--- config.mk ---
export PLATFORM = ihp-sg13g2
export DESIGN_NAME = ser_frame_arbiter
export DESIGN_NICKNAME = d
export VERILOG_FILES = /design/src/rtl/ser_frame_arbiter.sv
export SDC_FILE = /design/constraint.sdc
export NUM_CORES = 1
export LEC_CHECK = 0
export BUFFER_PORTS_ARGS = -buffer_cell sg13g2_buf_2
export CAP_MARGIN = 20
export CORE_AREA = 24 24 87 90
export CTS_CLUSTER_DIAMETER = 80
export DETAILED_ROUTE_END_ITERATION = 10
export DIE_AREA = 0 0 111 114
export PLACE_DENSITY = 0.76
export SLEW_MARGIN = 20
export SYNTH_ARGS = -nofsm -noshare
export SYNTH_HDL_FRONTEND = slang
export SYNTH_SLANG_ARGS = --single-unit
--- constraint.sdc ---
create_clock -name clk -period 0.8 [get_ports clk]
set_input_delay 0.16 -clock clk [delete_from_list [all_inputs] [get_ports clk]]
set_output_delay 0.16 -clock clk [all_outputs]
set_load 0.005 [all_outputs]
--- src/rtl/ser_frame_arbiter.sv ---
// ser_frame_arbiter: two-source frame arbiter feeding a byte serializer.
// Ports: clk/rst (sync, active-high); en gates new frames;
//   src_valid/src_data0/src_data1/src_last in, src_ready out per source;
//   ser_dr request in; ser_data/ser_oe out; grant/busy/underrun status.
`timescale 1ns/1ps
module ser_frame_arbiter #(
   parameter logic [7:0] IDLE_BYTE = 8'h00,
   parameter logic [7:0] SOF_BYTE  = 8'hA5
) (
   input  logic       clk,
   input  logic       rst,
   input  logic       en,
   input  logic [1:0] src_valid,
   input  logic [7:0] src_data0,
   input  logic [7:0] src_data1,
   input  logic [1:0] src_last,
   output logic [1:0] src_ready,
   input  logic       ser_dr,
   output logic [7:0] ser_data,
   output logic       ser_oe,
   output logic       grant,
   output logic       busy,
   output logic       underrun
);

   typedef enum logic [1:0] {
      ST_IDLE,
      ST_CHID,
      ST_PAYLOAD
   } state_t;

   state_t     state_q, state_d;
   logic [7:0] data_q, data_d;
   logic       oe_q;
   logic       grant_q, grant_d;
   logic       und_q, und_d;

   logic       g_valid;
   logic       g_last;
   logic [7:0] g_data;
   logic       sel;

   // Only the granted source is ever looked at during a frame.
   assign g_valid = src_valid[grant_q];
   assign g_last  = src_last[grant_q];
   assign g_data  = grant_q ? src_data1 : src_data0;

   // Tie goes to the source that did not own the last frame.
   assign sel = (&src_valid) ? ~grant_q : src_valid[1];

   assign busy = (state_q != ST_IDLE);

   always_comb begin
      state_d   = state_q;
      data_d    = data_q;
      grant_d   = grant_q;
      und_d     = 1'b0;
      src_ready = 2'b00;
      if (ser_dr) begin
         unique case (state_q)
            ST_IDLE: begin
               if (oe_q && en && (|src_valid)) begin
                  grant_d = sel;
                  data_d  = SOF_BYTE;
                  state_d = ST_CHID;
               end else begin
                  data_d  = IDLE_BYTE;
               end
            end
            ST_CHID: begin
               data_d  = {7'b0, grant_q};
               state_d = ST_PAYLOAD;
            end
            ST_PAYLOAD: begin
               if (g_valid) begin
                  data_d             = g_data;
                  src_ready[grant_q] = ~rst;
                  if (g_last) state_d = ST_IDLE;
               end else begin
                  data_d = IDLE_BYTE;
                  und_d  = 1'b1;
               end
            end
            default: begin
               data_d  = IDLE_BYTE;
               state_d = ST_IDLE;
            end
         endcase
      end
   end

   always_ff @(posedge clk) begin
      if (rst) begin
         state_q <= ST_IDLE;
         data_q  <= IDLE_BYTE;
         oe_q    <= 1'b0;
         grant_q <= 1'b1;
         und_q   <= 1'b0;
      end else begin
         state_q <= state_d;
         data_q  <= data_d;
         oe_q    <= en | busy;
         grant_q <= grant_d;
         und_q   <= und_d;
      end
   end

   assign ser_data = data_q;
   assign ser_oe   = oe_q;
   assign grant    = grant_q;
   assign underrun = und_q;

endmodule

[Word-level counts from Yosys, hierarchy flattened]
Cells that the tools add are included.
Word-level totals
  register bits after elaboration: 13
  bits in latches: 0
  memory bits (writable): 0
  memory bits (read-only): 0
  input port bits: 24
  output and inout bits: 14
  logic and storage cells: 47
  memories: 0
Operators by class
  $add $sub $neg: 0
  $mul: 0
  divide/modulo/power cells: 0
  $lt $le $gt $ge: 2
  equal/unequal tests: 5
  shifts and indexed selects: 0
  muxes and demuxes: 19
  bitwise logic cells: 6
  reductions and logical operators: 10
Operators with widths (number)
  $mux 8: 3
  $pmux 8 s3: 1
  $mux 2: 6
  $mux 1: 7
  $ne 2x2->1 const B: 3
  $pmux 2 s3: 1
  $not 1->1: 4
  $reduce_and 4->1: 1
  $logic_and 1x1->1: 3
  $reduce_and 3->1: 1
  $reduce_or 3->1: 1
  $and 2x2->2: 1
  $eq 2x1->1 const B: 1
  $eq 2x2->1 const B: 1
  $logic_not 2->1: 1
  $lt 1x2->1 const B: 1
  $reduce_and 2->1: 1
  $reduce_bool 2->1: 1
  $reduce_or 2->1: 1
  $demux 1 s1: 1
  $ge 1x1->1 const B: 1
  $or 1x1->1: 1

[Logic depth before layout (Yosys ltp)]
Gate-level depths: netlist (run 1).
  depth in word-level cells: 8
  mapped depth: 5
  depth with buffers taken out: 4

[Worst setup path before layout (run 1)]
No wires, ideal clock.
  path kind: reg2reg
  start point: register grant_q (netlist: grant)
  end point: register data_q[1] (netlist: ser_data[1])
  setup time: 124 ps
  arrival time: 665 ps
  data required time: 676 ps
  slack: 11 ps
  stages on the path, launching flop included: 6
  path buffers: 1
  period minus slack after synthesis: 789 ps
  cell sequence: dfrbpq_1 -> mux2_1 -> and2_1 -> buf_8 -> nand3_1 -> a21oi_1
Between the ends
  word-level cells in the longest chain between the ends: 4
  elaborated cells on any way between the ends: 5
  those cells by class: mux: 5
Ends and longest elaborated chain
  start, declared: RTL line 35  | logic grant_q, grant_d;
  start signal, assigned: RTL line 103  | grant_q <= grant_d;
  $mux 1 (not written as such) (2 in a row): RTL line 44  | assign g_valid = src_valid[grant_q];
  $mux 8 (*): RTL line 75  | if (g_valid) begin
  $pmux 8 s3 (*): RTL line 60  | unique case (state_q)
  end signal, assigned: RTL line 101  | data_q <= data_d;
  end, declared: RTL line 33  | logic [7:0] data_q, data_d;
Mark *: on every way between the ends. The rest lies on a longest branch, timed or not. The select of a mux whose other input is x is not followed.
A chain may end at the register's enable or synchronous reset.

[Worst setup path in the final report (run 1)]
  start point: register grant_q (netlist: grant)
  end point: output port src_ready[0]
Between the ends
  word-level cells in the longest chain between the ends: 8
  elaborated cells on any way between the ends: 11
  those cells by class: order compare: 2; mux: 7; bitwise: 1; reduce/logical: 1
Ends and longest elaborated chain
  $lt 1x2->1 (not written as such) or $ge 1x1->1 (tied branches): RTL line 77  | src_ready[grant_q] = ~rst;
  $logic_and 1x1->1 (not written as such): RTL line 77
  $mux 1 (not written as such): RTL line 77
  $demux 1 s1: RTL line 77
  $and 2x2->2 (no line)
  $mux 2 (*): RTL line 75
  $mux 2 (*): RTL line 60
  $mux 2 (*): RTL line 59  | if (ser_dr) begin
  end, declared: RTL line 17  | output logic [1:0] src_ready,
Marked as above.

==> run summary, run 1 <==
Wire per inst -> 22.18 um
Via count of the routed design -> 771
Vias per std cell -> 4.849
Num rows -> 16
Routed Antenna Nets -> 0
VDD IR-drop max -> 0.004239 V
Max-slew violation count -> 0
Fillers -> 217
Power density cells -> 595.4 nW/um2
Metal4 Use GR -> 0%
Hold slack -> 0.1596 ns
Cell Area, Synth -> 1368 um2
Final Cycle Share -> 121.4%
Post-synth top cells -> dfrbpq_1, nand2_1, a21oi_1
Worst skew pair latency -> 0.17 ns
Synth area leader -> dfrbpq_1
Core footprint -> 3803 um2
Slew @ Worst Pin -> 0.1749 ns
RSZ-0062 raised after global routing -> yes
DR iter-0 viols -> 45
Predominant post-synthesis flop cell -> dfrbpq_1
Root Buffer -> buf_2
Largest net degree at the start of global routing -> 9
Yosys warning count -> 1
Ports -> 38
CP required -> 0.64 ns
Antenna Cells -> 0
Metal3 Track Usage GR -> 5.826%
Endpoints failing setup -> 15
Clk sinks -> 13
Relative slew slack -> 93.02%
Top cell type's share of synthesized area -> 46.55%
Area of the multi-input gates -> 698.5 um2
Final std cells w/o fill -> 159
Worst min-delay path category -> primary input to flop
Metal2 global-route usage -> 10.18%
Max-fanout violation count -> 0
FMAX -> 1.029 GHz
Design area -> 2132 um2
Grt total ovfl -> 0
CP Max Fanout -> 2
Die width -> 111 um
Worst setup SP type -> flop
Number of global-route vias before repair -> 808
TNS Setup -> -1.437 ns
Flops & latches, synth -> 13
Mapped Cells -> 84
CTS Buf Count -> 3
H-tree depth -> 1
Die extent in y -> 114 um
Max cap viols -> 0
Final Hold Vio Count -> 0
DRC -> 0
Status -> finished with violations
Grt peak-use layer -> Metal2
DRT Metal2 WL -> 2001 um
Post-synthesis sequential area ratio -> 46.55%
Die Footprint -> 12650 um2
Clk buf depth -> 2
RePlAce Congestion -> 0.5323
Wire length on Metal4 -> 31 um
Area grow syn2layout -> 55.84%
TritonCTS clock tree -> done
Antenna violations before repair -> 0
Post-Route WL -> 3527 um
Cells after DPL -> 145
Synth area leaders -> dfrbpq_1, mux2_1, a21oi_1
Worst setup margin -> -0.1715 ns
Placed inst area -> 1867 um2
Synthesized area per cell -> 16.29 um2
Metal3 Wirelength -> 1494 um
Register area -> 640.5 um2
Post-route minimum period -> 0.9715 ns
Fin nets -> 184
Post-detailed-placement half-perimeter wirelength -> 2845 um
Post-layout util -> 56.06%
Global-route wire length before repair -> 5227 um
All-Layer GR Usage -> 3.854%
CP arrival -> 0.81 ns
Worst Setup End Kind -> output pin
Clock transition at path regs -> 0.08 ns
DR pass1 iterations -> 4
Share of cells above drive strength 1 -> 40.25%
Worst clock skew -> 0.006721 ns
Port Buffers -> 37
Tapcell Cnt -> 0
Failing checks -> setup timing
Cell variety after synth -> 22
Leak -> 118.8 nW
Setup CP Type -> flop to output pin
Initial core utilization -> 35.97%
repair_timing:
action / CTS / global route
setup buffers: 4 / 6
hold buffers: 0 / 0
pin swaps: 9 / 4
endpoints found under the setup margin: 12 / 15
endpoints found under the hold margin: 0 / 0
resized for setup: 13 / 12
worst max-delay path, cell delays in order, from the launching register on:
cell	delay [ns]
dfrbpq_2	0.22
buf_8	0.08
nor2b_2	0.07
buf_1	0.08
nor2b_1	0.10
buf_2	0.10
metrics by stage:
stage / power [W] / worst slack (ns)
2_1_floorplan: 0.0009748 / 0.01061
6_report: 0.001269 / -0.1715
3_3_place_gp: 0.001047 / -0.02103
4_1_cts: 0.001260 / -0.1583
3_5_place_dp: 0.001050 / -0.07309
5_1_grt: 0.001322 / -0.2410
path summary, 6_finish.rpt:
check,start,end,slack (ns),cells past startpoint
worst min register to register,ser_data[4],ser_data[4],0.32,2
worst min-delay path,en,ser_oe,0.16,3
worst max register to register,grant,ser_data[2],-0.12,6
worst max-delay path,grant,src_ready[0],-0.17,5
routing by layer:
layer	vias to the layer above	share of wire, %
Metal1	437	-
Metal2	327	57
Metal3	7	42
Metal4	0	0.88
Metal5	-	0
state kept, by name, summed over array words and instances (netlist names):
name,count
state_q,2
grant,1
underrun,1
ser_data,8
ser_oe,1
final cells by class:
type | count | share of cell area (%)
clock inverters | 1 | 0.2553
inverters | 2 | 0.5106
clock buffers | 3 | 1.277
multi-input cells | 64 | 32.77
flip-flops and latches | 13 | 30.04
repair buffers | 63 | 30.72
tie cells | 13 | 4.426
report_power, final:
| part | switching [W] | internal, W |
|---|---|---|
| Combinational | 0.0000761 | 0.0000960 |
| Sequential | 0.00000603 | 0.000883 |
| Clock | 0.000129 | 0.0000792 |
kinds of logic after synthesis:
group	after synthesis	synth area share, %
other	1	0.5305
multiplexers	8	10.61
flip-flops	13	46.55
buffers and inverters	6	4.907
AO/OA/AOI/OAI	21	14.98
AND/OR/NAND/NOR	35	22.41
layout by cell type, fill, tap and decap left out, drive strengths merged:
master,synthesis,routed
tiehi,1,13
dfrbpq,13,13
o21ai,5,5
mux2,8,8
nor2,6,6
nor2b,5,5
a21oi,12,12
buf,4,66
nor4,1,1
a22oi,1,1
nor3,2,2
a221oi,1,1
and2,2,2
inv,2,3
a21o,2,2
nand3,5,5
or2,1,1
nand2,13,13
Power figures use the tool's default switching activity.
==> inputs of run 2 (changes only) <==
==> constraint.sdc (replaced) <==
create_clock -name clk -period 0.8 [get_ports clk]
set_input_delay 0.16 -clock clk [delete_from_list [all_inputs] [get_ports clk]]
set_output_delay 0.16 -clock clk [all_outputs]
set_load 0.05 [all_outputs]
==> run 2 against run 1 <==
  * The run still ends with setup timing unresolved
  * Setup slack lost 0.030 ns
  * Critical path type is now flop to flop
  * Design area fell by 2.1%
  * Worst hold slack better by 0.0081 ns
  * Clock power rose by 4%
  * Flip-flop and latch count unchanged
  * Wire length grew 6.1%
  * First-iteration DRC count shrank 27%
  * Sequential power about the same
  * Clock skew increased by 0.0065 ns
  * Fmax down 3.0%
  * Total power is 2.9% higher
==> run summary, run 2 (synthesis results as in run 1) <==
Reg2Reg Launch Point -> state_q[1]
VDD IR-drop max -> 0.004614 V (+8.9%)
DR pass1 iterations -> 4 (unchanged)
Routed Antenna Nets -> 0 (unchanged)
Slew @ Worst Pin -> 0.1480 ns (-0.02687 ns)
Grt total ovfl -> 0 (unchanged)
Switching power total -> 0.0002488 W (+18%)
Worst setup SP type -> flop
Core footprint -> 3803 um2 (unchanged)
RSZ-0062 raised after global routing -> yes
Leak -> 121.1 nW (+1.9%)
Cell Int Power -> 0.001057 W (-0.15%)
Largest register FFs -> 8 (unchanged)
Worst Setup End Kind -> flop
Logic gate share of total power -> 15.3% (+1.7 points)
Reg2reg end -> state_q[0]
CP arrival -> 1.06 ns (+0.25 ns)
Setup CP Type -> flop to flop
Clk buf depth -> 2 (unchanged)
RePlAce Congestion -> 0.5845 (+9.8%)
Endpoints failing setup -> 14 (-1)
Clk sinks -> 13 (unchanged)
Number of global-route vias before repair -> 832 (+3.0%)
Cells after DPL -> 146 (+0.69%)
Max-fanout violation count -> 0 (unchanged)
Final Hold Vio Count -> 0 (unchanged)
Area grow syn2layout -> 52.52%
Reg2reg path depth -> 7 (+1)
Clock transition at path regs -> 0.09 ns (about the same)
Pre-CTS setup slack -> -0.05980 ns (+0.01329 ns)
Commonest non-fill, non-tap cell in the layout -> buf_2
Final std cells w/o fill -> 155 (-2.5%)
Antenna Cells -> 0 (unchanged)
Tapcell Cnt -> 0 (unchanged)
Wire per inst -> 24.14 um (+8.8%)
Worst Setup SP -> state_q[1]
All-Layer GR Usage -> 4.076% (+0.22 points)
DRC -> 0 (unchanged)
Total power -> 0.001306 W (+2.9%)
Global-route wire length before repair -> 5515 um (+5.5%)
Fin nets -> 180 (-2.2%)
Power density cells -> 625.9 nW/um2 (+5.1%)
FMAX -> 0.9989 GHz (-3.0%)
Num rows -> 16 (unchanged)
Die width -> 111 um (unchanged)
Worst setup margin -> -0.2011 ns (-0.02960 ns)
Flop pwr share -> 68.2% (-1.9 points)
Die extent in y -> 114 um (unchanged)
Antenna violations before repair -> 0 (unchanged)
Max cap viols -> 0 (unchanged)
Relative slew slack -> 94.10% (+1.1 points)
Port Buffers -> 37 (unchanged)
Vias per std cell -> 5.129 (+5.8%)
CP Max Fanout -> 3 (+1)
Worst skew pair latency -> 0.18 ns (about the same)
Post-Route WL -> 3742 um (+6.1%)
Sw Ratio -> 19.05% (+2.5 points)
Critical path capture point -> state_q[0]
Initial core utilization -> 35.97% (unchanged)
R2r setup slk -> -0.20 ns (-0.08 ns)
Worst clock skew -> 0.01326 ns (+0.006541 ns)
Die Footprint -> 12650 um2 (unchanged)
Share of cells above drive strength 1 -> 40.65% (+0.39 points)
Fillers -> 216 (-0.46%)
TritonCTS clock tree -> done
Max-slew violation count -> 0 (unchanged)
CP required -> 0.86 ns (+0.22 ns)
Most frequent cells in the layout -> buf_2, buf_1, tiehi
Post-layout util -> 54.87% (-1.2 points)
Post-detailed-placement half-perimeter wirelength -> 3130 um (+10%)
Largest net degree at the start of global routing -> 8 (-1)
Via count of the routed design -> 795 (+3.1%)
Post-route minimum period -> 1.001 ns (+0.02961 ns)
H-tree depth -> 1 (unchanged)
Worst min-delay path category -> primary input to flop
CTS Buf Count -> 3 (unchanged)
Failing checks -> setup timing
Root Buffer -> buf_2
Final Cycle Share -> 125.1% (+3.7 points)
DR iter-0 viols -> 33 (-27%)
Ports -> 38 (unchanged)
Clock Power Share -> 16.5% (about the same)
Status -> finished with violations
==> run 2: changes by cell type in the layout (fill, tap and decap cells not counted), sizes merged <==
cell  delta
buf      -4
==> run 2: critical path: stages, from the launching register on <==
cell	delay (ns)
dfrbpq_2	0.20
buf_1	0.08
or2_2	0.16
buf_8	0.09
nor3_2	0.12
buf_1	0.12
nand2_2	0.07
a21oi_2	0.06
==> run 2: repair_timing <==
item                       4_1_cts  5_1_grt
setup buffers                    3        2
hold buffers                     0        0
resized for setup               18        5
pin swaps                        6        5
setup endpoints to repair       14       15
==> run 2: metrics by stage <==
stage	TNS, ns	hold slack [ns]	cell area [um2]
5_1_grt	-2.573	0.1799	2087
3_3_place_gp	-0.1545	0.2932	1876
4_1_cts	-1.272	0.1645	2050
6_report	-1.771	0.1677	2087
3_5_place_dp	-0.4888	0.3006	1876
2_1_floorplan	-0.2861	0.2746	1477
==> run 2: power groups by stage <==
stage | registers (W) | clock network (W) | logic (W)
floorplan | 0.000934 | 0 | 0.0000741
global placement | 0.000909 | 0 | 0.000170
detailed placement | 0.000910 | 0 | 0.000175
CTS | 0.000890 | 0.000223 | 0.000192
global route | 0.000889 | 0.000243 | 0.000215
finish | 0.000891 | 0.000216 | 0.000199
==> run 2: how the worst min path moves through the flow <==
stage	depth (start not counted)	slack [ns]	end	from
2_1_floorplan	2	0.27	ser_oe	en
3_3_place_gp	2	0.29	ser_data[3]	ser_data[3]
3_5_place_dp	2	0.30	ser_data[3]	ser_data[3]
4_1_cts	3	0.16	ser_oe	en
5_1_grt	3	0.18	ser_oe	en
6_report	3	0.17	ser_oe	en
==> run 2: cell type report <==
cell class | instances | area, um2 | share of cell area, %
tie cells | 13 | 94.35 | 4.522
inverters | 2 | 12.70 | 0.6087
clock buffers | 3 | 27.22 | 1.304
flip-flops and latches | 13 | 642.3 | 30.78
multi-input cells | 64 | 698.5 | 33.48
repair buffers | 59 | 606.0 | 29.04
clock inverters | 1 | 5.443 | 0.2609
==> run 2: layer usage <==
| layer | part of all wire [%] | track usage (%) | wire length [um] |
|---|---|---|---|
| Metal5 | 0 | 0 | 0 |
| Metal4 | 2.4 | 0 | 89 |
| Metal3 | 43 | 6.223 | 1600 |
| Metal2 | 55 | 10.68 | 2052 |
==> inputs of run 3 (changes only) <==
PLACE_DENSITY = 0.74   (was 0.76)
clock period = 1.1 ns   (was 0.8 ns; I/O delays follow)
==> run 3 against run 2 <==
  * The flow still finishes with violations (setup timing)
  * Wire length decreased by 12%
  * Total power decreased by 30%
  * Die area unchanged
  * Critical path type is now flop to output pin
==> run summary, run 3 (synthesis results as in run 1) <==
Status -> finished with violations
Failing checks -> setup timing
Fin nets -> 169 (-6.1%)
Endpoints failing setup -> 1 (-13)
Core footprint -> 3803 um2 (unchanged)
Final Cycle Share -> 100.6%
Crit-path max cell delay -> 0.21 ns (about the same)
Placed inst area -> 1764 um2 (-6.0%)
Initial core utilization -> 35.97% (unchanged)
Clock Power Share -> 17.0% (+0.5 points)
Vias per std cell -> 5.007 (-2.4%)
All-Layer GR Usage -> 3.772% (-0.30 points)
DR iter-0 viols -> 36 (+9.1%)
Largest register FFs -> 8 (unchanged)
Number of global-route vias before repair -> 784 (-5.8%)
Worst skew pair latency -> 0.18 ns (about the same)
Slew @ Worst Pin -> 0.2171 ns (+0.06904 ns)
Max-slew violation count -> 0 (unchanged)
Routed Antenna Nets -> 0 (unchanged)
Pre-CTS setup slack -> 0.1518 ns (+0.2116 ns)
CTS Buf Count -> 3 (unchanged)
CP Max Fanout -> 4 (+1)
TritonCTS clock tree -> done
Crit path buffers/inverters -> 1 (-2)
Root Buffer -> buf_2
Max-fanout violation count -> 0 (unchanged)
DR pass1 iterations -> 4 (unchanged)
Worst Setup End Kind -> output pin
Worst setup SP type -> flop
Most frequent cells in the layout -> buf_2, nand2_1, tiehi
RSZ-0062 raised after global routing -> yes
Post-Route WL -> 3305 um (-12%)
Setup CP Type -> flop to output pin
Clk buf depth -> 2 (unchanged)
Die width -> 111 um (unchanged)
Max cap viols -> 0 (unchanged)
Final std cells w/o fill -> 144 (-7.1%)
Clk sinks -> 13 (unchanged)
Hold buffers post-CTS -> 0 (unchanged)
CP delay by family, top -> simple AND/OR/NAND/NOR gates
Leak -> 126.7 nW (+4.6%)
Antenna violations before repair -> 0 (unchanged)
Largest net degree at the start of global routing -> 9 (+1)
Cell Int Power -> 0.0007506 W (-29%)
Worst clock skew -> 0.009940 ns (-0.003322 ns)
Die Footprint -> 12650 um2 (unchanged)
Area grow syn2layout -> 37.93%
Share of cells above drive strength 1 -> 32.64% (-8.0 points)
Logic gate share of total power -> 12.8% (-2.5 points)
Cells after DPL -> 133 (-8.9%)
H-tree depth -> 1 (unchanged)
Clock transition at path regs -> 0.08 ns (about the same)
Design area -> 1887 um2 (-9.6%)
Ports -> 38 (unchanged)
Worst setup margin -> -0.006340 ns (+0.1948 ns)
Post-layout util -> 49.62% (-5.2 points)
Sw Ratio -> 18.45% (-0.60 points)
Flop pwr share -> 70.3% (+2.1 points)
Commonest non-fill, non-tap cell in the layout -> buf_2
Switching power total -> 0.0001698 W (-32%)
Relative slew slack -> 91.34% (-2.8 points)
Die extent in y -> 114 um (unchanged)
VDD IR-drop max -> 0.004296 V (-6.9%)
RePlAce Congestion -> 0.5313 (-9.1%)
Global-route wire length before repair -> 5097 um (-7.6%)
TNS Setup -> -0.006340 ns (+1.765 ns)
Worst min-delay path category -> primary input to flop
CP arrival -> 0.89 ns (-0.17 ns)
Wire per inst -> 22.95 um (-4.9%)
Final Hold Vio Count -> 0 (unchanged)
Grt total ovfl -> 0 (unchanged)
Slowest-stage cell, CP -> dfrbpq_2
Num rows -> 16 (unchanged)
DRC -> 0 (unchanged)
Critical path, cell by cell -> nor2b_2 > nand3_1 > nor2b_1 > buf_8
CP required -> 0.88 ns (+0.02 ns)
Post-route minimum period -> 1.106 ns
Power density cells -> 487.9 nW/um2 (-22%)
Port Buffers -> 37 (unchanged)
FMAX -> 0.9039 GHz
Tapcell Cnt -> 0 (unchanged)
Via count of the routed design -> 721 (-9.3%)
Antenna Cells -> 0 (unchanged)
[run 3: path summary, 6_finish.rpt]
| check | from | endpoint | slack (ns) | cells after the start |
|---|---|---|---|---|
| max | state_q[1] | src_ready[1] | -0.006 | 4 |
| min reg2reg | ser_data[3] | ser_data[3] | 0.31 | 2 |
| min | rst | ser_data[6] | 0.17 | 2 |
| max reg2reg | state_q[1] | underrun | 0.06 | 9 |
[run 3: per-stage QoR]
step,hold WS (ns),total power (W)
2_1_floorplan,0.3014,0.0007290
6_report,0.1749,0.0009206
4_1_cts,0.1713,0.0009273
3_5_place_dp,0.2949,0.0007767
3_3_place_gp,0.2874,0.0007749
5_1_grt,0.1632,0.0009588
[run 3: worst reg2reg max path, delay by kind of cell (launching register included)]
kind                   cells  stage delay, ns
DFF                        1            0.21
and+or+nand+nor            3            0.31
buffers and inverters      6            0.41
[run 3: power groups by stage]
| stage | Clock, W | Combinational [W] | Sequential [W] |
|---|---|---|---|
| floorplan | 0 | 0.0000515 | 0.000677 |
| global placement | 0 | 0.000115 | 0.000660 |
| detailed placement | 0 | 0.000116 | 0.000660 |
| CTS | 0.000164 | 0.000117 | 0.000646 |
| global route | 0.000185 | 0.000129 | 0.000645 |
| finish | 0.000156 | 0.000117 | 0.000647 |
[run 3: metal layers]
layer,vias up,track usage [%],wire (um)
Metal1,407,-,-
Metal2,304,9.950,1826
Metal3,10,5.712,1427
Metal4,0,0,51
Metal5,-,0,0
[run 3: repair_timing]
action / 4_1_cts / 5_1_grt
endpoints found under the setup margin: 2 / 3
resized for setup: 3 / 5
pin swaps: 1 / 2
setup buffers: 7 / 2
[run 3: cell type report]
class                   count  area (um2)
clock inverters             1       5.443
fillers                   239        1916
repair buffers             48       446.3
flip-flops and latches     13       638.7
inverters                   2       10.89
tie cells                  13       94.35
clock buffers               3       27.22
multi-input cells          64       664.1
